This design was run with a modified .lib file in place of the original IHP SG13G2 PDK's. Gate delays, capacitances and power were changed (see the excerpt below), so these are not the results of the original IHP SG13G2. The PDK's .lef, .gds and wire RC files are unchanged.

==> src/rtl/mfm_reader.sv <==
// -----------------------------------------------------------------------------
// mfm_reader
// Receiving end of the magnetic field meter ADC link (CNV/BUSY/SCK/SDO).
// A start request fires a CNV pulse and waits for BUSY to drop. It then clocks
// the conversion word in MSB-first and publishes it on b_field, which feeds the
// B-to-frequency calculation in the clk_200MHz domain.
//
// Build option: define MFM_PARITY_EN to read one extra odd-parity bit after
// the data bits. A word that fails the parity check is dropped and parity_err
// pulses. Without the macro exactly DATA_W bits are read and parity_err is 0.
//
// Ports:
//   clk          system clock (clk_200MHz)
//   reset        synchronous, active-high reset
//   start        conversion request, level-sampled in IDLE only
//   mfm_cnv      conversion trigger to the ADC
//   mfm_busy     ADC busy (asynchronous, 2-FF synchronised)
//   mfm_sck      serial clock to the ADC, idles low
//   mfm_sdo      serial data from the ADC
//   b_field      last good conversion word (1 LSB ~ 29.8 nT)
//   ready        one-cycle pulse when b_field updates
//   active       high whenever the reader is not idle
//   timeout_err  one-cycle pulse when BUSY never drops
//   parity_err   one-cycle pulse on a parity mismatch
// -----------------------------------------------------------------------------
module mfm_reader #(
    parameter int DATA_W       = 32,
    parameter int SCK_DIV      = 4,
    parameter int CNV_HIGH     = 4,
    parameter int BUSY_TIMEOUT = 1024
) (
    input  logic              clk,
    input  logic              reset,
    input  logic              start,
    output logic              mfm_cnv,
    input  logic              mfm_busy,
    output logic              mfm_sck,
    input  logic              mfm_sdo,
    output logic [DATA_W-1:0] b_field,
    output logic              ready,
    output logic              active,
    output logic              timeout_err,
    output logic              parity_err
);

`ifdef MFM_PARITY_EN
    localparam int NBITS = DATA_W + 1;
`else
    localparam int NBITS = DATA_W;
`endif
    // BUSY is ignored for this many WAIT_BUSY cycles: the synchroniser delay
    // plus the ADC's own BUSY rise latency.
    localparam int BLANK = 4;
    localparam int M0    = (BUSY_TIMEOUT > 2*SCK_DIV) ? BUSY_TIMEOUT : 2*SCK_DIV;
    localparam int M1    = (M0 > CNV_HIGH) ? M0 : CNV_HIGH;
    localparam int M2    = (M1 > BLANK + 1) ? M1 : BLANK + 1;
    localparam int CNT_W = $clog2(M2 + 1);
    localparam int BIT_W = $clog2(NBITS + 1);

    typedef enum logic [2:0] {
        S_IDLE,
        S_CNV,
        S_WAIT_BUSY,
        S_SHIFT,
        S_DONE
    } state_t;

    state_t             state, state_next;
    logic [CNT_W-1:0]   cnt, cnt_next;
    logic [BIT_W-1:0]   bit_cnt, bit_cnt_next;
    logic [NBITS-2:0]   shreg;
    logic               busy_p0, busy_p1;
    logic               sample, last_sample, timeout_hit, sck_next;
    logic [NBITS-1:0]   word;
    logic [DATA_W-1:0]  word_data;
    logic               word_ok;

`ifdef MFM_PARITY_EN
    logic               word_ok_r;

    // Odd parity: data bits XOR parity bit must be 1.
    function automatic logic parity_ok(input logic [NBITS-1:0] w);
        return ^w;
    endfunction
`endif

    // Full word as it stands on the final sample edge: the bits collected so
    // far plus the bit currently on SDO.
    assign word      = {shreg, mfm_sdo};
    assign word_data = word[NBITS-1 -: DATA_W];
`ifdef MFM_PARITY_EN
    assign word_ok   = parity_ok(word);
`else
    assign word_ok   = 1'b1;
`endif

    always_comb begin
        state_next   = state;
        cnt_next     = cnt;
        bit_cnt_next = bit_cnt;
        sample       = 1'b0;
        timeout_hit  = 1'b0;
        case (state)
            S_IDLE: begin
                if (start) begin
                    state_next = S_CNV;
                    cnt_next   = '0;
                end
            end
            S_CNV: begin
                if (cnt == CNT_W'(CNV_HIGH - 1)) begin
                    state_next = S_WAIT_BUSY;
                    cnt_next   = '0;
                end else begin
                    cnt_next = cnt + CNT_W'(1);
                end
            end
            S_WAIT_BUSY: begin
                if (cnt >= CNT_W'(BLANK) && !busy_p1) begin
                    state_next   = S_SHIFT;
                    cnt_next     = '0;
                    bit_cnt_next = '0;
                end else if (cnt == CNT_W'(BUSY_TIMEOUT - 1)) begin
                    state_next  = S_IDLE;
                    cnt_next    = '0;
                    timeout_hit = 1'b1;
                end else begin
                    cnt_next = cnt + CNT_W'(1);
                end
            end
            S_SHIFT: begin
                // cnt walks one bit period: SCK low for the first half, high
                // for the second; SDO is taken on the last high cycle.
                if (cnt == CNT_W'(2*SCK_DIV - 1)) begin
                    sample   = 1'b1;
                    cnt_next = '0;
                    if (bit_cnt == BIT_W'(NBITS - 1)) begin
                        state_next = S_DONE;
                    end else begin
                        bit_cnt_next = bit_cnt + BIT_W'(1);
                    end
                end else begin
                    cnt_next = cnt + CNT_W'(1);
                end
            end
            S_DONE: begin
                state_next = S_IDLE;
            end
            default: begin
                state_next = S_IDLE;
            end
        endcase
    end

    assign last_sample = sample && (bit_cnt == BIT_W'(NBITS - 1));
    assign sck_next    = (state_next == S_SHIFT) && (cnt_next >= CNT_W'(SCK_DIV));

    always_ff @(posedge clk) begin
        if (reset) begin
            state   <= S_IDLE;
            cnt     <= '0;
            bit_cnt <= '0;
            shreg   <= '0;
            busy_p0 <= 1'b0;
            busy_p1 <= 1'b0;
            mfm_cnv <= 1'b0;
            mfm_sck <= 1'b0;
            b_field <= '0;
`ifdef MFM_PARITY_EN
            word_ok_r <= 1'b1;
`endif
        end else begin
            state   <= state_next;
            cnt     <= cnt_next;
            bit_cnt <= bit_cnt_next;
            // ---- BUSY synchroniser stage 0 -> stage 1 ----
            busy_p0 <= mfm_busy;
            busy_p1 <= busy_p0;
            // CNV/SCK are registered from the next state so the ADC sees
            // glitch-free edges aligned with the state they belong to.
            mfm_cnv <= (state_next == S_CNV);
            mfm_sck <= sck_next;
            if (sample) begin
                shreg <= {shreg[NBITS-3:0], mfm_sdo};
            end
            // b_field is loaded whole on the final sample so the new word is
            // already visible in the DONE cycle that pulses ready.
            if (last_sample) begin
                if (word_ok) begin
                    b_field <= word_data;
                end
`ifdef MFM_PARITY_EN
                word_ok_r <= word_ok;
`endif
            end
        end
    end

    assign active      = (state != S_IDLE);
    assign timeout_err = timeout_hit;
`ifdef MFM_PARITY_EN
    assign ready       = (state == S_DONE) && word_ok_r;
    assign parity_err  = (state == S_DONE) && !word_ok_r;
`else
    assign ready       = (state == S_DONE);
    assign parity_err  = 1'b0;
`endif

endmodule

==> config.mk <==
export PLATFORM = ihp-sg13g2
export DESIGN_NAME = mfm_reader
export DESIGN_NICKNAME = d
export VERILOG_FILES = /design/src/rtl/mfm_reader.sv
export SDC_FILE = /design/constraint.sdc
export NUM_CORES = 1
export LEC_CHECK = 0
export BUFFER_PORTS_ARGS = -buffer_cell sg13g2_buf_2
export CAP_MARGIN = 30
export CELL_PAD_IN_SITES_DETAIL_PLACEMENT = 1
export CELL_PAD_IN_SITES_GLOBAL_PLACEMENT = 2
export CORE_MARGIN = 30
export CORE_UTILIZATION = 39
export CTS_CLUSTER_DIAMETER = 30
export DETAILED_ROUTE_END_ITERATION = 8
export GPL_TIMING_DRIVEN = 1
export LIB_FILES = /design/modified/sg13g2_stdcell_typ_1p20V_25C.lib
export PLACE_DENSITY_LB_ADDON = 0.1
export SLEW_MARGIN = 30
export SYNTH_ARGS = -nofsm -noshare
export SYNTH_HDL_FRONTEND = slang
export SYNTH_SLANG_ARGS = --single-unit
==> constraint.sdc <==
create_clock -name clk -period 1.4 [get_ports clk]
set_clock_uncertainty 0.05 [all_clocks]
set_input_delay 0.28 -clock clk [delete_from_list [all_inputs] [get_ports clk]]
set_output_delay 0.28 -clock clk [all_outputs]
set_load 0.01 [all_outputs]
==> ihp-sg13g2_excerpts/config.mk <==
# Some lines of ihp-sg13g2/config.mk
# A value set with ?= is a default, which the design's own settings replace.
export DONT_USE_CELLS += \
sg13g2_lgcp_1 \
sg13g2_sighold \
sg13g2_slgcp_1 \
sg13g2_dfrbp_2
export CORE_MARGIN ?= 17.5
export PLACE_DENSITY ?= 0.65
export MIN_ROUTING_LAYER    ?= Metal2
export MAX_ROUTING_LAYER    ?= Metal5
==> ihp-sg13g2_excerpts/tech.lef <==
# Some lines of ihp-sg13g2/lef/sg13g2_tech.lef
LAYER Metal2
  TYPE ROUTING ;
  DIRECTION VERTICAL ;
  PITCH 0.48 ;
  WIDTH 0.20 ;
END Metal2
LAYER Metal3
  TYPE ROUTING ;
  DIRECTION HORIZONTAL ;
  PITCH 0.42 ;
  WIDTH 0.20 ;
END Metal3
LAYER Metal4
  TYPE ROUTING ;
  DIRECTION VERTICAL ;
  PITCH 0.48 ;
  WIDTH 0.20 ;
END Metal4
LAYER Metal5
  TYPE ROUTING ;
  DIRECTION HORIZONTAL ;
  PITCH 0.42 ;
  WIDTH 0.20 ;
END Metal5
# Some lines of ihp-sg13g2/lef/sg13g2_stdcell.lef
SITE CoreSite
  CLASS CORE ;
  SIZE 0.48 BY 3.78 ;
END CoreSite
==> ihp-sg13g2_excerpts/setRC.tcl <==
# Some lines of ihp-sg13g2/setRC.tcl
# kohm/um and pF/um, for estimates until the routed wires are extracted.
set_layer_rc -layer Metal2 -resistance 2.53519E-03 -capacitance 1.69121E-04
set_layer_rc -layer Metal3 -resistance 1.54329E-03 -capacitance 1.82832E-04
set_layer_rc -layer Metal4 -resistance 6.31424E-04 -capacitance 1.66454E-04
set_layer_rc -layer Metal5 -resistance 6.84051E-04 -capacitance 8.57431E-05
set_wire_rc -signal -resistance 2.07259E-03 -capacitance 1.73072E-04
set_wire_rc -clock -resistance 2.48603E-03 -capacitance 1.44812E-04
==> ihp-sg13g2_excerpts/modified/cells.lib <==
/* modified .lib: these are not the original PDK's values */
/* Excerpt of the modified library that the flow read. Cells: for some kinds of gate, the type with
   the most total area after synthesis (run 1). It also covers part of the worst setup path after
   layout (run 1). Delay tables are given for some arcs of that path, cut to the rows and columns
   near its slews and loads. Further tables are examples, with their first few index points only.
   Other cells, attributes and tables are omitted. */
/* /design/modified/sg13g2_stdcell_typ_1p20V_25C.lib (modified) */
library (sg13g2_stdcell_typ_1p20V_25C) {
  delay_model : table_lookup;
  capacitive_load_unit (1,pf);
  leakage_power_unit : "1pW";
  time_unit : "1ns";
  voltage_unit : "1V";
  input_threshold_pct_fall : 50;
  input_threshold_pct_rise : 50;
  nom_voltage : 1.2;
  output_threshold_pct_fall : 50;
  output_threshold_pct_rise : 50;
  slew_lower_threshold_pct_fall : 20;
  slew_lower_threshold_pct_rise : 20;
  slew_upper_threshold_pct_fall : 80;
  slew_upper_threshold_pct_rise : 80;
  power_lut_template (POWER_7x7ds1) {
    variable_1 : input_transition_time;
    variable_2 : total_output_net_capacitance;
  }
  lu_table_template (TIMING_DELAY_7x7ds1) {
    variable_1 : input_net_transition;
    variable_2 : total_output_net_capacitance;
  }
  power_lut_template (passive_POWER_7x1ds1) {
    variable_1 : input_transition_time;
  }
  cell (sg13g2_a21oi_1) {
    area : 9.072;
    cell_leakage_power : 104.174;
    pin (Y) {
      direction : "output";
      function : "!((A1*A2)+B1)";
      max_capacitance : 0.3;
      timing () {
        related_pin : "A1";
        timing_sense : negative_unate;
        timing_type : combinational;
        cell_rise (TIMING_DELAY_7x7ds1) {
          index_1 ("0.0186, 0.0966, 0.174");
          index_2 ("0.001, 0.0234");
          values ( \
            "0.0243933, 0.0929256", \
            "0.0377769, 0.109804", \
            "0.045103, 0.123995" \
          );
        }
      }
      internal_power () {
        related_pin : "B1";
        rise_power (POWER_7x7ds1) {
          index_1 ("0.0186, 0.0966, 0.174");
          index_2 ("0.001, 0.0234, 0.039");
          values ( \
            "0.00174178, 0.0020893, 0.00205724", \
            "0.00169561, 0.00189601, 0.00193331", \
            "0.00181521, 0.00183655, 0.00188277" \
          );
        }
      }
    }
    pin (A1) {
      direction : "input";
      capacitance : 0.00370712;
    }
    pin (A2) {
      direction : "input";
      capacitance : 0.00375087;
    }
    pin (B1) {
      direction : "input";
      capacitance : 0.0035403;
    }
  }
  cell (sg13g2_and3_1) {
    area : 12.7008;
    cell_leakage_power : 269.858;
    pin (X) {
      direction : "output";
      function : "(A*B*C)";
      max_capacitance : 0.3;
      timing () {
        related_pin : "A";
        timing_sense : positive_unate;
        timing_type : combinational;
        cell_rise (TIMING_DELAY_7x7ds1) {
          index_1 ("0.0186, 0.0966");
          index_2 ("0.001, 0.0234, 0.039");
          values ( \
            "0.0566373, 0.10427, 0.131967", \
            "0.076671, 0.124625, 0.152503" \
          );
        }
      }
    }
    pin (A) {
      direction : "input";
      capacitance : 0.00311894;
    }
    pin (B) {
      direction : "input";
      capacitance : 0.00309272;
    }
    pin (C) {
      direction : "input";
      capacitance : 0.00310265;
    }
  }
  cell (sg13g2_buf_1) {
    area : 7.2576;
    cell_leakage_power : 179.817;
    pin (X) {
      direction : "output";
      function : "A";
      max_capacitance : 0.3;
    }
    pin (A) {
      direction : "input";
      capacitance : 0.00251236;
    }
  }
  cell (sg13g2_buf_2) {
    area : 9.072;
    pin (X) {
      direction : "output";
      function : "A";
      max_capacitance : 0.6;
      timing () {
        related_pin : "A";
        timing_sense : positive_unate;
        timing_type : combinational;
        cell_fall (TIMING_DELAY_7x7ds1) {
          index_1 ("0.0186, 0.0966");
          index_2 ("0.001, 0.0468");
          values ( \
            "0.0360181, 0.0723151", \
            "0.0574239, 0.0944879" \
          );
        }
      }
    }
    pin (A) {
      direction : "input";
      capacitance : 0.00290738;
    }
  }
  cell (sg13g2_dfrbpq_1) {
    area : 48.9888;
    cell_leakage_power : 801.51;
    pin (Q) {
      direction : "output";
      function : "IQ";
      max_capacitance : 0.3;
      timing () {
        related_pin : "CLK";
        timing_sense : non_unate;
        timing_type : rising_edge;
        cell_rise (TIMING_DELAY_7x7ds1) {
          index_1 ("0.0186, 0.0966");
          index_2 ("0.0234, 0.039");
          values ( \
            "0.1994, 0.238385", \
            "0.233732, 0.272821" \
          );
        }
      }
    }
    pin (CLK) {
      direction : "input";
      capacitance : 0.00285277;
      internal_power () {
        rise_power (passive_POWER_7x1ds1) {
          index_1 ("0.0186, 0.0966");
          values ( \
            "0.00850604, 0.00820859" \
          );
        }
      }
    }
    pin (D) {
      direction : "input";
      capacitance : 0.00146221;
    }
    pin (RESET_B) {
      direction : "input";
      capacitance : 0.00523926;
    }
    ff (IQ,IQN) {
      clear : "RESET_B'";
      clocked_on : "CLK";
      next_state : "D";
    }
  }
  cell (sg13g2_inv_1) {
    area : 5.4432;
    cell_leakage_power : 112.146;
    pin (Y) {
      direction : "output";
      function : "!(A)";
      max_capacitance : 0.3;
      timing () {
        related_pin : "A";
        timing_sense : negative_unate;
        timing_type : combinational;
        cell_rise (TIMING_DELAY_7x7ds1) {
          index_1 ("0.0186, 0.0966");
          index_2 ("0.001, 0.0234");
          values ( \
            "0.0158348, 0.0653706", \
            "0.0306717, 0.0980818" \
          );
        }
      }
    }
    pin (A) {
      direction : "input";
      capacitance : 0.00355564;
    }
  }
  cell (sg13g2_nand2_1) {
    area : 7.2576;
    cell_leakage_power : 113.744;
    pin (Y) {
      direction : "output";
      function : "!(A*B)";
      max_capacitance : 0.3;
      internal_power () {
        related_pin : "B";
        rise_power (POWER_7x7ds1) {
          index_1 ("0.0186, 0.0966, 0.174");
          index_2 ("0.001, 0.0234");
          values ( \
            "0.00247441, 0.00266157", \
            "0.0022809, 0.00248889", \
            "0.00242848, 0.00241066" \
          );
        }
      }
    }
    pin (A) {
      direction : "input";
      capacitance : 0.00427118;
    }
    pin (B) {
      direction : "input";
      capacitance : 0.00440762;
    }
  }
  cell (sg13g2_nand4_1) {
    area : 10.8864;
    pin (Y) {
      direction : "output";
      function : "!(A*B*C*D)";
      max_capacitance : 0.3;
      timing () {
        related_pin : "A";
        timing_sense : negative_unate;
        timing_type : combinational;
        cell_fall (TIMING_DELAY_7x7ds1) {
          index_1 ("0.0966, 0.174");
          index_2 ("0.001, 0.0234");
          values ( \
            "0.0624629, 0.202126", \
            "0.0762773, 0.227059" \
          );
        }
      }
    }
    pin (A) {
      direction : "input";
      capacitance : 0.00424912;
    }
    pin (B) {
      direction : "input";
      capacitance : 0.0044553;
    }
    pin (C) {
      direction : "input";
      capacitance : 0.00448302;
    }
    pin (D) {
      direction : "input";
      capacitance : 0.00443902;
    }
  }
  cell (sg13g2_nor2_1) {
    area : 7.2576;
    cell_leakage_power : 147.604;
    pin (Y) {
      direction : "output";
      function : "!(A+B)";
      max_capacitance : 0.3;
    }
    pin (A) {
      direction : "input";
      capacitance : 0.00389207;
    }
    pin (B) {
      direction : "input";
      capacitance : 0.0037364;
    }
  }
  cell (sg13g2_nor4_1) {
    area : 10.8864;
    pin (Y) {
      direction : "output";
      function : "!(A+B+C+D)";
      max_capacitance : 0.3;
      timing () {
        related_pin : "D";
        timing_sense : negative_unate;
        timing_type : combinational;
        cell_rise (TIMING_DELAY_7x7ds1) {
          index_1 ("0.0186, 0.0966");
          index_2 ("0.001, 0.0234, 0.039");
          values ( \
            "0.0591644, 0.282768, 0.434996", \
            "0.0794645, 0.303913, 0.456853" \
          );
        }
      }
    }
    pin (A) {
      direction : "input";
      capacitance : 0.00382304;
    }
    pin (B) {
      direction : "input";
      capacitance : 0.00384384;
    }
    pin (C) {
      direction : "input";
      capacitance : 0.00380458;
    }
    pin (D) {
      direction : "input";
      capacitance : 0.00362572;
    }
  }
  cell (sg13g2_o21ai_1) {
    area : 9.072;
    cell_leakage_power : 151.968;
    pin (Y) {
      direction : "output";
      function : "!((A1+A2)*B1)";
      max_capacitance : 0.3;
      timing () {
        related_pin : "A1";
        timing_sense : negative_unate;
        timing_type : combinational;
        cell_rise (TIMING_DELAY_7x7ds1) {
          index_1 ("0.0186, 0.0966, 0.174");
          index_2 ("0.001, 0.0234");
          values ( \
            "0.0380997, 0.127467", \
            "0.0543485, 0.145938", \
            "0.0649139, 0.161746" \
          );
        }
      }
    }
    pin (A1) {
      direction : "input";
      capacitance : 0.00485503;
    }
    pin (A2) {
      direction : "input";
      capacitance : 0.00481046;
    }
    pin (B1) {
      direction : "input";
      capacitance : 0.00462187;
    }
  }
  cell (sg13g2_or4_1) {
    area : 14.5152;
    cell_leakage_power : 158.86;
    pin (X) {
      direction : "output";
      function : "(A+B+C+D)";
      max_capacitance : 0.3;
      timing () {
        related_pin : "A";
        timing_sense : positive_unate;
        timing_type : combinational;
        cell_rise (TIMING_DELAY_7x7ds1) {
          index_1 ("0.0186, 0.0966, 0.174");
          index_2 ("0.001, 0.0234, 0.039");
          values ( \
            "0.0439075, 0.0891742, 0.117894", \
            "0.0719095, 0.117077, 0.145807", \
            "0.0912594, 0.137229, 0.165855" \
          );
        }
      }
    }
    pin (A) {
      direction : "input";
      capacitance : 0.00261373;
    }
    pin (B) {
      direction : "input";
      capacitance : 0.00252212;
    }
    pin (C) {
      direction : "input";
      capacitance : 0.00248903;
    }
    pin (D) {
      direction : "input";
      capacitance : 0.00240611;
    }
  }
  cell (sg13g2_tiehi) {
    area : 7.2576;
    cell_leakage_power : 105.68;
    pin (L_HI) {
      direction : "output";
      function : "1";
    }
  }
}
# results with the modified .lib
# == Yosys cells after proc, flatten, opt, wreduce, memory -nomap -nowiden ==
# Index checks and enable logic that the tools add are counted.
# classes
addsub,2
n_lt_le_gt_ge,2
reduce_logical,8
n_eq_ne,13
n_mux,22
# op_table
op,n
11-bit two-way mux,5
11-bit one-hot mux with 4 select lines,1
"11-bit by 3-bit greater-or-equal comparator with 1-bit output, second input constant",2
3-bit two-way mux,6
6-bit two-way mux,3
3-bit one-hot mux with 4 select lines,1
6-bit one-hot mux with 2 select lines,1
"11-bit by 1-bit adder with 11-bit output, second input constant",1
"11-bit by 10-bit equality test with 1-bit output, second input constant",1
"11-bit by 2-bit equality test with 1-bit output, second input constant",1
"11-bit by 3-bit equality test with 1-bit output, second input constant",1
"3-bit by 2-bit equality test with 1-bit output, second input constant",3
"6-bit by 1-bit adder with 6-bit output, second input constant",1
"3-bit by 1-bit equality test with 1-bit output, second input constant",2
"6-bit by 5-bit equality test with 1-bit output, second input constant",1
"2-bit != test, second input constant",3
1-bit two-way mux,5
4-bit AND reduction,1
"3-bit equality test, second input constant",1
1-bit logical AND,3
3-bit logical NOT,1
3-bit nonzero test,1
2-bit nonzero test,1
1-bit logical NOT,1
# word_totals
in_bits,5
ff_bits,87
output_inout_bits,38
elab_cells,56

# == Logic depth before layout (Yosys ltp) ==
# Gate-level depths: netlist (run 1).
# depth
depth_word,6
ltp_mapped,9
mapped_depth_nobuf,6

# == Least setup slack after synthesis (run 1) ==
# OpenSTA, ideal clock, no wires.
# synth_path
kind,register to output
from,register cnt[0]
to,output port timeout_err
setup_slack_ns,0.158
path_buffers,0
required_ns,1.070
path_stages_with_launch,5
arrival_time_ns,0.912
path_cell_list,dfrbpq_1 -> nand4_1 -> nor4_1 -> nand2b_1 -> nor4_1
# synth_between
elab_chain_len,4
elab_cells_between_ends,6
cone_classes,1 x order compare; 1 x eq/ne; 3 x mux; 1 x reduce/logical
# synth_lines
element,line,text
from (decl),69,"logic [CNT_W-1:0] cnt, cnt_next;"
from (signal assigned),174,cnt <= cnt_next;
11-bit by 3-bit greater-or-equal comparator with 1-bit output / 11-bit by 10-bit equality test with 1-bit output (equally long branches),"119, 123",
1-bit logical AND / 1-bit two-way mux (equally long branches),"119, 123",
1-bit two-way mux *,119,if (cnt >= CNT_W'(BLANK) && !busy_p1) begin
1-bit two-way mux *,103,case (state)
to (decl),42,"output logic timeout_err,"
# Mark *: on every way between the ends. The rest lies on a longest branch, timed or not.

# == Worst setup path in the final report (run 1) ==
# layout_path
from,register cnt[3]
to,output port timeout_err
# The elaborated chain is that of the path after synthesis.

# == Cells and area after synthesis (run 1), for the excerpt's cell types ==
# synth_cells_by_type
cell_type,n,area_um2
dfrbpq_1,87,4262.0
nand2_1,136,987.0
a21oi_1,90,816.5
nor2_1,23,166.9
buf_1,21,152.4
o21ai_1,14,127.0
buf_2,9,81.6
or4_1,5,72.6
and3_1,4,50.8
inv_1,8,43.5
nand4_1,4,43.5
nor4_1,3,32.7
tiehi,1,7.3
other types (16),61,638.5
total,466,7482.4

# == Slew, load and delay along the final worst setup path (run 1) ==
# With extracted wires. A load is pins plus wire; the timer also models wire resistance, so a delay can differ from the table's value at that load.
# layout_path_start
kind,register to output
launch_clock_arrival_ns,0.1925
# layout_path_arcs
cell_type,pins,edges,input_wire_delay_ns,in_slew_ns,load_pF,cell_delay_ns
dfrbpq_1,CLK -> Q,rise -> rise,0.0000,0.0208,0.0313,0.2200
nand4_1,A -> Y,rise -> fall,0.0001,0.1193,0.0046,0.0895
buf_2,A -> X,fall -> fall,0.0000,0.0747,0.0125,0.0606
nor4_2,B -> Y,fall -> rise,0.0002,0.0193,0.0130,0.1484
nand2b_1,B -> Y,rise -> fall,0.0002,0.1412,0.0107,0.0897
nor4_1,D -> Y,fall -> rise,0.0001,0.0636,0.0044,0.1047
buf_2,A -> X,rise -> rise,0.0000,0.1129,0.0156,0.0715
# layout_path_end
arrival_time_ns,0.9779
required_ns,1.0700
setup_slack_ns,0.0921

# results with the modified .lib
==> results by group, run 1 <==
Pwr
  • Sw Ratio: 0.181
  • Max VDD drop: 7.74 mV
  • Power per Cell Area: 474 nW/um^2
  • Clock Power Share: 0.366
  • P_int: 3.55 mW
  • LEAKAGE: 1020 nW
  • Power share of the combinational group: 0.031
  • Power share of the sequential group: 0.603
  • Switching power: 0.785 mW

Floorplan
  • Core region area: 18800 sq um
  • Die extent in y: 199 um
  • Horiz. Die Dim: 199 um
  • # rows: 36
  • Top-level I/O count: 43
  • Number of well taps: 0
  • Effective utilization at floorplan: 0.398
  • Die Outline Area: 39400 sq um

Drt
  • Routed wire length per instance: 23.4 um
  • Number of remaining DRC errors: 0
  • Detailed Routing Iterations Pass 1: 4
  • Via density: 5.48
  • Final wirelength: 15000 um
  • Vias: 3504
  • Number of design-rule violations left by the first detailed-router iteration: 127
  • Count of nets left with antenna violations after detail routing: 0

Logic synthesis
  • Warning count from the yosys run: 1
  • Sequential fraction of the synthesis area: 0.570
  • Dominant register cell in the synthesized netlist: sg13g2_dfrbpq_1
  • Area share of the largest cell type after synthesis: 0.570
  • Number of distinct library cells after synthesis: 29
  • Yosys reg bits: 87
  • Cell with the most instances after synthesis: sg13g2_nand2_1
  • Number of standard cells after synthesis: 466
  • Mapped cell area: 7480 sq um
  • Top cells by count, synth: sg13g2_nand2_1, sg13g2_a21oi_1, sg13g2_dfrbpq_1
  • Dominant cell type by area after synthesis: sg13g2_dfrbpq_1
  • Mean post-synth cell area: 16.1 sq um
  • Cell types occupying the most area after synthesis: sg13g2_dfrbpq_1, sg13g2_nand2_1, sg13g2_a21oi_1

Placed design
  • # port buffers: 41
  • DPL Wire Length: 11700 um
  • Number of placed cells counting well taps: 610
  • Weighted congestion at the end of routability-driven global placement: 0.488
  • Worst slack at placement: 0.118 ns

Timing
  • Final hold violation count: 0
  • Measured slew at the worst slew-check pin: 0.285 ns
  • Setup Viol. Count Final: 0
  • Max-slew violation count: 0
  • Tmin final: 1.31 ns
  • Number of max-fanout violations in the final report: 1
  • Setup slack after layout: 0.0921 ns
  • Fmax achieved: 765 MHz
  • Post-route clock period utilization: 0.934
  • Worst slew margin: 0.886

Global routing
  • Global-route wire length before repair: 24500 um
  • Maximum number of pins on one net before global-route repair: 17
  • Via count of the first global-routing pass: 3834
  • Total routing usage reported by global routing: 0.0531
  • Number of antenna violations at the first check in global routing: 0
  • Remaining global-route overflow: 0

Run status
  • Violations in the final reports: max-fanout violations
  • Result of the run: finished with violations

Setup path
  • Top fanout value on the critical path: 6
  • Critical Path RT: 1.07 ns
  • Worst Reg2Reg Path Length in Cells: 8
  • Kind of capture point of the worst setup path: primary output
  • Path length in cells of the critical path: 6
  • Delay contributed by the slowest stage of the critical path: 0.22 ns
  • Cell mode on critical path: sg13g2_buf_2
  • Slowest library cell on the worst path: sg13g2_dfrbpq_1
  • Data arrival time of the critical path: 0.98 ns
  • CP top delay family: simple AND/OR/NAND/NOR gates
  • Critical Path, Cell by Cell: nand4_1 -> buf_2 -> nor4_2 -> nand2b_1 -> nor4_1 -> buf_2
  • Crit path launch type: flop
  • Bufs and invs on worst path: 2
  • Start-to-end type of the worst setup path: flop to primary output

Clock network
  • H-tree lvl count: 4
  • Number of clock buffers inserted by TritonCTS: 17
  • Maximum number of buffers from clock root to sink: 2
  • Post-CTS clock slew at the launch and capture registers of the worst setup and hold paths: 0.02 ns
  • Hold Buf Count CTS: 0
  • CTS tree: built
  • Root buffer cell: sg13g2_buf_4
  • Later-pin clock latency in the skew report: 0.20 ns
  • Total number of clock tree sinks: 87

Final layout
  • Share of final-layout standard cells stronger than drive strength 1: 0.130
  • Final cell count without fillers: 640
  • Area Growth Syn to Fin: 22.1%
  • # nets final: 638
  • Antenna Diode Count: 0
  • Final design utilization: 0.486

Worst hold path
  • Cell count of the worst hold path: 2
  • Worst min-delay path category: input pin to flop

Job
  • Max Cap Violations: 0
[power by group through the flow]
| stage | sequential [mW] | combinational, mW | clock [mW] |
|---|---|---|---|
| final | 2.61 | 0.133 | 1.58 |
| after global routing | 2.61 | 0.153 | 1.73 |
| after detailed placement | 2.63 | 0.129 | 0 |
| after floorplan | 2.63 | 0.0918 | 0 |
| after CTS | 2.61 | 0.129 | 1.64 |
| after global placement | 2.63 | 0.127 | 0 |
[area by class of cell]
type | count | area (sq um)
repair buffers | 93 | 782
clock buffers | 26 | 474
tie cells | 88 | 639
multi-input cells | 338 | 2930
inverters | 8 | 43.5
fillers | 1344 | 9680
flip-flops and latches | 87 | 4260
[state kept, by name, indices dropped and copies added, names as in the netlist]
name and count:
b_field 32, bit_cnt 6, cnt 11, mfm_sck 1, state 3, busy_p1 1, mfm_cnv 1, busy_p0 1
shreg 31
[kinds of logic (layout without fill, tap and decap cells)]
group	Yosys count	after routing	synth area share
and+or+nand+nor	226	226	0.250
AOI/OAI and AO/OA	112	112	0.139
DFF	87	87	0.570
buffers and inverters	39	127	0.0390
other	2	88	0.00194
[per-stage QoR]
| step | hold WS [ns] | total power [mW] | TNS, ns | instance area [sq um] |
|---|---|---|---|---|
| 4_1_cts | 0.139 | 4.38 | 0 | 9090 |
| 5_1_grt | 0.134 | 4.49 | -0.00463 | 9130 |
| 6_report | 0.149 | 4.33 | 0 | 9130 |
| 2_1_floorplan | 0.168 | 2.72 | 0 | 8110 |
| 3_5_place_dp | 0.173 | 2.76 | 0 | 8610 |
| 3_3_place_gp | 0.170 | 2.76 | 0 | 8610 |
[routing by layer]
| layer | global-route usage | routed length (um) | up-vias | share of wire |
|---|---|---|---|---|
| Metal5 | 0 | 4 | - | 0.00027 |
| Metal2 | 0.134 | 8240 | 1561 | 0.55 |
| Metal3 | 0.0839 | 6550 | 48 | 0.44 |
| Metal4 | 0 | 182 | 2 | 0.012 |
| Metal1 | - | - | 1893 | - |
[cells in the final DEF (no fill, tap or decap), types with 4 or more instances in the layout]
| cell type | n |
|---|---|
| sg13g2_o21ai_1 | 14 |
| sg13g2_nand2_1 | 136 |
| sg13g2_or4_1 | 5 |
| sg13g2_and2_1 | 5 |
| sg13g2_tiehi | 87 |
| sg13g2_dfrbpq_1 | 86 |
| sg13g2_nor2b_1 | 7 |
| sg13g2_nand4_1 | 4 |
| sg13g2_nand3_1 | 7 |
| sg13g2_buf_1 | 42 |
| sg13g2_buf_2 | 59 |
| sg13g2_nand2b_1 | 9 |
| sg13g2_inv_1 | 8 |
| sg13g2_nor3_1 | 9 |
| sg13g2_nor2_1 | 23 |
| sg13g2_a22oi_1 | 5 |
| sg13g2_buf_8 | 17 |
| sg13g2_and3_1 | 4 |
| sg13g2_a21oi_1 | 90 |
| sg13g2_or2_1 | 4 |
[worst register-to-register path, stage delays in order (launching register included)]
cell and delay, ns:
sg13g2_dfrbpq_1 0.20, sg13g2_nor4_2 0.22, sg13g2_nand2_1 0.13, sg13g2_nor3_2 0.15
sg13g2_buf_1 0.10, sg13g2_buf_1 0.08, sg13g2_buf_1 0.11, sg13g2_nand2_1 0.07
sg13g2_a21oi_1 0.04
[what timing repair did]
item                                    4_1_cts  5_1_grt
endpoints found under the setup margin        1        3
resized for setup                             1        2
pin swaps                                     0        2
setup buffers                                 0        4
endpoints found under the hold margin         0        0
[final timing paths]
| kind | startpoint | to | slack (ns) |
|---|---|---|---|
| worst max-delay path | cnt[3]$_SDFF_PP0_ | timeout_err | 0.09 |
| worst min-delay path | reset | state[1]$_SDFF_PP0_ | 0.15 |
| worst max register to register | cnt[3]$_SDFF_PP0_ | shreg[9]$_SDFFE_PP0P_ | 0.13 |
| worst min register to register | busy_p0$_SDFF_PP0_ | busy_p1$_SDFF_PP0_ | 0.18 |
Power figures use the tool's default switching activity.
==> run 2: changes to the inputs <==
--- a/config.mk
+++ b/config.mk
@@ -5,14 +5,15 @@
 export SDC_FILE = /design/constraint.sdc
 export NUM_CORES = 1
 export LEC_CHECK = 0
-export BUFFER_PORTS_ARGS = -buffer_cell sg13g2_buf_2
 export CAP_MARGIN = 30
 export CELL_PAD_IN_SITES_DETAIL_PLACEMENT = 1
 export CELL_PAD_IN_SITES_GLOBAL_PLACEMENT = 2
+export CORE_ASPECT_RATIO = 2
 export CORE_MARGIN = 30
-export CORE_UTILIZATION = 39
+export CORE_UTILIZATION = 41
 export CTS_CLUSTER_DIAMETER = 30
 export DETAILED_ROUTE_END_ITERATION = 8
+export DONT_BUFFER_PORTS = 1
 export GPL_TIMING_DRIVEN = 1
 export LIB_FILES = /design/modified/sg13g2_stdcell_typ_1p20V_25C.lib
 export PLACE_DENSITY_LB_ADDON = 0.1
# results with the modified .lib
==> results by group, run 2 (synthesis gave the netlist of run 1 again) <==
Drt
  • Vias: 3255 (-7.1%)
  • Detailed-routed wire length on Metal3: 5410 um (-17%)
  • Count of nets left with antenna violations after detail routing: 0 (unchanged)
  • Top layer used by detailed routing: Metal4
  • Routed length on Metal2: 9340 um (+13%)
  • Number of remaining DRC errors: 0 (unchanged)
  • Metal4 wire length: 306 um (+68%)
  • Routed wire length per instance: 25.6 um (+9.6%)
  • Via density: 5.55 (+1.3%)
  • Detailed Routing Iterations Pass 1: 4 (unchanged)
  • Number of design-rule violations left by the first detailed-router iteration: 228 (+80%)
  • Final wirelength: 15100 um (+0.51%)

Floorplan
  • Top-level I/O count: 43 (unchanged)
  • Core region area: 18000 sq um (-4.5%)
  • Die Outline Area: 39000 sq um (-0.92%)
  • Effective utilization at floorplan: 0.417 (+0.0188)
  • Die extent in y: 251 um (+26%)
  • Number of well taps: 0 (unchanged)
  • Horiz. Die Dim: 156 um (-22%)
  • # rows: 50 (+39%)

Run status
  • Violations in the final reports: max-fanout violations
  • Result of the run: finished with violations

Timing
  • Number of max-fanout violations in the final report: 1 (unchanged)
  • Final hold violation count: 0 (unchanged)
  • Measured slew at the worst slew-check pin: 0.301 ns (+0.0154 ns)
  • Tmin final: 1.30 ns (-0.0101 ns)
  • Fmax achieved: 771 MHz (+0.78%)
  • Hold slack final: 0.105 ns (-0.0442 ns)
  • Worst slew margin: 0.880 (-0.00616)
  • Post-route clock period utilization: 0.927 (-0.00720)
  • Setup Viol. Count Final: 0 (unchanged)
  • Max-slew violation count: 0 (unchanged)

Pwr
  • Switching power: 0.898 mW (+14%)
  • P_int: 4.32 mW (+22%)
  • Power share of the combinational group: 0.018 (-0.013)
  • Power per Cell Area: 578 nW/um^2 (+22%)
  • Max VDD drop: 6.22 mV (-20%)
  • Sw Ratio: 0.172 (-0.00926)
  • Clock Power Share: 0.480 (+0.114)
  • LEAKAGE: 951 nW (-6.4%)
  • Power share of the sequential group: 0.502 (-0.101)

Setup path
  • Critical Path RT: 1.07 ns (about the same)
  • Start-to-end type of the worst setup path: flop to primary output
  • Crit path launch type: flop
  • Data arrival time of the critical path: 0.97 ns (about the same)
  • Top fanout value on the critical path: 8 (+2)
  • Kind of capture point of the worst setup path: primary output

Clock network
  • H-tree lvl count: 4 (unchanged)
  • Hold Buf Count CTS: 0 (unchanged)
  • CTS tree: built
  • Maximum number of buffers from clock root to sink: 2 (unchanged)
  • Number of clock buffers inserted by TritonCTS: 17 (unchanged)
  • Root buffer cell: sg13g2_buf_8
  • Post-CTS clock slew at the launch and capture registers of the worst setup and hold paths: 0.01 ns (about the same)
  • Total number of clock tree sinks: 87 (unchanged)
  • Later-pin clock latency in the skew report: 0.17 ns (-0.03 ns)

Placed design
  • Weighted congestion at the end of routability-driven global placement: 0.481 (-1.5%)
  • DPL Wire Length: 11600 um (-0.21%)
  • # port buffers: 0 (-100%)
  • Dpl cell area: 8160 sq um (-5.2%)

Final layout
  • Flip-flop count of the largest register, all copies and words added: 32 (unchanged)
  • Area Growth Syn to Fin: 20.7%
  • Antenna Diode Count: 0 (unchanged)
  • Most frequent standard cell in the layout excluding fill and tap cells: sg13g2_nand2_1
  • Share of final-layout standard cells stronger than drive strength 1: 0.0664 (-0.0632)
  • Largest registers: b_field (32), shreg (31), cnt (11)
  • # nets final: 585 (-8.3%)
  • Most used cells in the layout excluding fill and tap cells: sg13g2_nand2_1, sg13g2_a21oi_1, sg13g2_tiehi
  • Post-route cell area: 9030 sq um (-1.1%)
  • Largest register by flop count: b_field

Job
  • Max Cap Violations: 0 (unchanged)

Global routing
  • Via count of the first global-routing pass: 3492 (-8.9%)
  • Global-route wire length before repair: 24000 um (-2.0%)
  • Total routing usage reported by global routing: 0.0557 (+0.00253)
  • Remaining global-route overflow: 0 (unchanged)
  • Number of antenna violations at the first check in global routing: 0 (unchanged)
  • Maximum number of pins on one net before global-route repair: 84 (+67)

Worst hold path
  • Worst min-delay path category: input pin to flop
[run 2: path summary, 6_finish.rpt]
kind,from,to,slack (ns),cells past startpoint
hold reg to reg,busy_p0$_SDFF_PP0_,busy_p1$_SDFF_PP0_,0.18,1
hold / removal,reset,b_field[2]$_SDFFE_PP0P_,0.10,1
setup / recovery,cnt[5]$_SDFF_PP0_,timeout_err,0.10,5
setup reg to reg,cnt[5]$_SDFF_PP0_,shreg[21]$_SDFFE_PP0P_,0.18,7
[run 2: repair_timing]
| action | 4_1_cts | 5_1_grt |
|---|---|---|
| setup buffers | 0 | 3 |
| endpoints found under the setup margin | 0 | 5 |
| resized for setup | 0 | 3 |
[run 2: power groups by stage]
stage               registers, mW  logic, mW  clock network [mW]
global route                 2.62      0.110                2.64
CTS                          2.62     0.0912                2.57
global placement             2.63     0.0904                   0
detailed placement           2.63     0.0907                   0
floorplan                    2.63     0.0918                   0
finish                       2.62     0.0954                2.50
[run 2: layout make-up]
cell class	count	area, sq um
clock buffers	26	831
fillers	1240	8930
inverters	8	43.5
multi-input cells	338	2930
flip-flops and latches	87	4260
tie cells	88	639
repair buffers	40	323
[run 2: metal layers]
metal | global-route usage | up-vias
Metal4 | 0.00106 | 0
Metal5 | 0 | -
Metal3 | 0.0715 | 30
Metal1 | - | 1790
Metal2 | 0.161 | 1435
[run 2: through the flow]
| step | util | total power, mW | cells | setup TNS (ns) | setup slack, ns |
|---|---|---|---|---|---|
| finish | 0.503 | 5.22 | 587 | 0 | 0.102 |
| floorplan | - | 2.72 | 552 | 0 | 0.158 |
| global route | 0.503 | 5.37 | 587 | -0.00720 | -0.00720 |
| global placement | 0.454 | 2.72 | 558 | 0 | 0.149 |
| CTS | 0.500 | 5.28 | 584 | 0 | 0.0218 |
| detailed placement | 0.454 | 2.72 | 558 | 0 | 0.126 |
[run 2: critical path, stage by stage (launching register included)]
cell,delay (ns)
sg13g2_dfrbpq_1,0.22
sg13g2_or4_1,0.20
sg13g2_nor3_2,0.12
sg13g2_nor2_1,0.07
sg13g2_nor4_1,0.12
sg13g2_buf_1,0.07
==> run 3: changes to the inputs <==
--- a/config.mk
+++ b/config.mk
@@ -16,7 +16,7 @@
 export DONT_BUFFER_PORTS = 1
 export GPL_TIMING_DRIVEN = 1
 export LIB_FILES = /design/modified/sg13g2_stdcell_typ_1p20V_25C.lib
-export PLACE_DENSITY_LB_ADDON = 0.1
+export PLACE_DENSITY = 0.86
 export SLEW_MARGIN = 30
 export SYNTH_ARGS = -nofsm -noshare
 export SYNTH_HDL_FRONTEND = slang
==> constraint.sdc (replaced) <==
create_clock -name clk -period 1.4 [get_ports clk]
set_clock_uncertainty 0.05 [all_clocks]
set_input_delay 0.28 -clock clk [delete_from_list [all_inputs] [get_ports clk]]
set_output_delay 0.28 -clock clk [all_outputs]
set_load 0.005 [all_outputs]
# results with the modified .lib
==> results by group, run 3 (synthesis gave the netlist of run 1 again) <==
Floorplan
  • # rows: 50 (unchanged)
  • Horiz. Die Dim: 156 um (unchanged)
  • Die extent in y: 251 um (unchanged)
  • Top-level I/O count: 43 (unchanged)
  • Die Outline Area: 39000 sq um (unchanged)
  • Effective utilization at floorplan: 0.417 (unchanged)
  • Core region area: 18000 sq um (unchanged)
  • Number of well taps: 0 (unchanged)

Drt
  • Count of nets left with antenna violations after detail routing: 0 (unchanged)
  • Number of design-rule violations left by the first detailed-router iteration: 217 (-4.8%)
  • Via density: 5.69 (+2.5%)
  • Number of remaining DRC errors: 0 (unchanged)
  • Routed length on Metal2: 9390 um (+0.62%)
  • Routed wire length per instance: 25.9 um (+0.94%)
  • Vias: 3332 (+2.4%)
  • Metal4 wire length: 303 um (-0.98%)
  • Final wirelength: 15200 um (+0.76%)
  • Detailed-routed wire length on Metal3: 5470 um (+1.1%)
  • Detailed Routing Iterations Pass 1: 4 (unchanged)

Clock network
  • Post-CTS clock slew at the launch and capture registers of the worst setup and hold paths: 0.02 ns (about the same)
  • Number of clock buffers inserted by TritonCTS: 17 (unchanged)
  • Total number of clock tree sinks: 87 (unchanged)
  • H-tree lvl count: 4 (unchanged)
  • Later-pin clock latency in the skew report: 0.17 ns (about the same)
  • Root buffer cell: sg13g2_buf_8
  • Maximum number of buffers from clock root to sink: 2 (unchanged)
  • Hold Buf Count CTS: 0 (unchanged)
  • CTS tree: built

Setup path
  • Delay contributed by the slowest stage of the critical path: 0.18 ns (-0.04 ns)
  • Kind of capture point of the worst setup path: primary output
  • Bufs and invs on worst path: 2 (+1)
  • Critical Path RT: 1.07 ns (about the same)
  • Flop2flop setup slack: 0.15 ns (-0.03 ns)
  • Start-to-end type of the worst setup path: flop to primary output
  • Startpoint of the worst setup timing path: cnt[4]$_SDFF_PP0_
  • Worst flop-to-flop path endpoint: shreg[17]$_SDFFE_PP0P_
  • Slowest library cell on the worst path: sg13g2_or4_1
  • Path length in cells of the critical path: 6 (+1)
  • Crit path capture: timeout_err
  • Top fanout value on the critical path: 8 (unchanged)
  • Startpoint of the lowest-slack register-to-register path: cnt[9]$_SDFF_PP0_
  • Data arrival time of the critical path: 1.00 ns (+0.03 ns)
  • CP top delay family: simple AND/OR/NAND/NOR gates
  • Worst Reg2Reg Path Length in Cells: 7 (unchanged)
  • Crit path launch type: flop
  • Critical Path, Cell by Cell: buf_2 -> or4_1 -> nor3_1 -> nor2_1 -> nor4_1 -> buf_1

Timing
  • Setup Viol. Count Final: 0 (unchanged)
  • Final hold violation count: 0 (unchanged)
  • Post-route clock period utilization: 0.948 (+0.0209)
  • Fmax achieved: 754 MHz (-2.2%)
  • Aggregate negative setup slack: 0 ns (unchanged)
  • Measured slew at the worst slew-check pin: 0.315 ns (+0.0143 ns)
  • Max-slew violation count: 0 (unchanged)
  • Tmin final: 1.33 ns (+0.0292 ns)
  • Setup slack after layout: 0.0729 ns (-0.0292 ns)
  • Hold slack final: 0.105 ns (-0.000148 ns)
  • RSZ-0062 raised after global routing: false
  • Worst slew margin: 0.874 (-0.00571)
  • Number of max-fanout violations in the final report: 1 (unchanged)

Pwr
  • Max VDD drop: 4.45 mV (-28%)
  • LEAKAGE: 952 nW (about the same)
  • Power, Total: 5.24 mW (+0.48%)
  • Power per Cell Area: 582 nW/um^2 (+0.66%)

Final layout
  • Antenna Diode Count: 0 (unchanged)
  • Final cell count without fillers: 586 (-0.17%)
  • Most used cells in the layout excluding fill and tap cells: sg13g2_nand2_1, sg13g2_a21oi_1, sg13g2_tiehi
  • Largest register by flop count: b_field
  • Area Growth Syn to Fin: 20.5%
  • Final design utilization: 0.502 (-0.000909)
  • Share of final-layout standard cells stronger than drive strength 1: 0.0666 (+0.000113)
  • Largest registers: b_field (32), shreg (31), cnt (11)
  • Post-route cell area: 9020 sq um (-0.18%)
  • # nets final: 584 (-0.17%)
  • Most frequent standard cell in the layout excluding fill and tap cells: sg13g2_nand2_1
  • Flip-flop count of the largest register, all copies and words added: 32 (unchanged)

Global routing
  • Via count of the first global-routing pass: 3462 (-0.86%)
  • Number of antenna violations at the first check in global routing: 0 (unchanged)
  • Maximum number of pins on one net before global-route repair: 84 (unchanged)
  • Total routing usage reported by global routing: 0.0558 (+0.000103)
  • Remaining global-route overflow: 0 (unchanged)
  • Global-route wire length before repair: 23800 um (-0.72%)

Placed design
  • Weighted congestion at the end of routability-driven global placement: 0.496 (+3.2%)
  • Worst slack at placement: 0.179 ns (+0.0534 ns)
  • Number of placed cells counting well taps: 559 (+0.18%)
  • Dpl cell area: 8170 sq um (+0.13%)
  • # port buffers: 0 (unchanged)
  • DPL Wire Length: 11500 um (-1.5%)

Job
  • Max Cap Violations: 0 (unchanged)

Run status
  • Violations in the final reports: max-fanout violations
  • Result of the run: finished with violations

Worst hold path
  • Cell count of the worst hold path: 1 (unchanged)
  • Worst min-delay path category: input pin to flop
[run 3: how the worst min path moves through the flow]
stage | from | endpoint | slack [ns]
finish | reset | b_field[0]$_SDFFE_PP0P_ | 0.10
global route | reset | state[1]$_SDFF_PP0_ | 0.11
CTS | mfm_busy | busy_p0$_SDFF_PP0_ | 0.11
detailed placement | busy_p0$_SDFF_PP0_ | busy_p1$_SDFF_PP0_ | 0.18
global placement | busy_p0$_SDFF_PP0_ | busy_p1$_SDFF_PP0_ | 0.17
floorplan | busy_p0$_SDFF_PP0_ | busy_p1$_SDFF_PP0_ | 0.17
[run 3: layout make-up]
cell class / count / area, sq um
Fill cell: 1241 / 8950
Sequential cell: 87 / 4270
Multi-Input combinational cell: 338 / 2910
Clock buffer: 26 / 831
Tie cell: 88 / 639
Timing Repair Buffer: 39 / 319
Inverter: 8 / 43.5
[run 3: per-layer routing]
layer / up-vias / global-route usage / share of wire
Metal3: 44 / 0.0701 / 0.36
Metal2: 1498 / 0.164 / 0.62
Metal1: 1790 / - / -
Metal4: 0 / 0 / 0.020
Metal5: - / 0 / 0
[run 3: power by group]
part / switching (mW) / internal [mW]
Clock: 0.841 / 1.69
Sequential: 0.00833 / 2.61
Combinational: 0.0734 / 0.0181
[run 3: repair_timing]
action                                  4_1_cts  5_1_grt
setup buffers                                 0        1
endpoints found under the setup margin        0        1
resized for setup                             0        5
[run 3: worst reg2reg max path, delay by kind of cell, from the launching register on]
| kind | cells | stage delay (ns) |
|---|---|---|
| DFF | 1 | 0.20 |
| AOI/OAI and AO/OA | 1 | 0.05 |
| buffers and inverters | 2 | 0.26 |
| and+or+nand+nor | 4 | 0.57 |
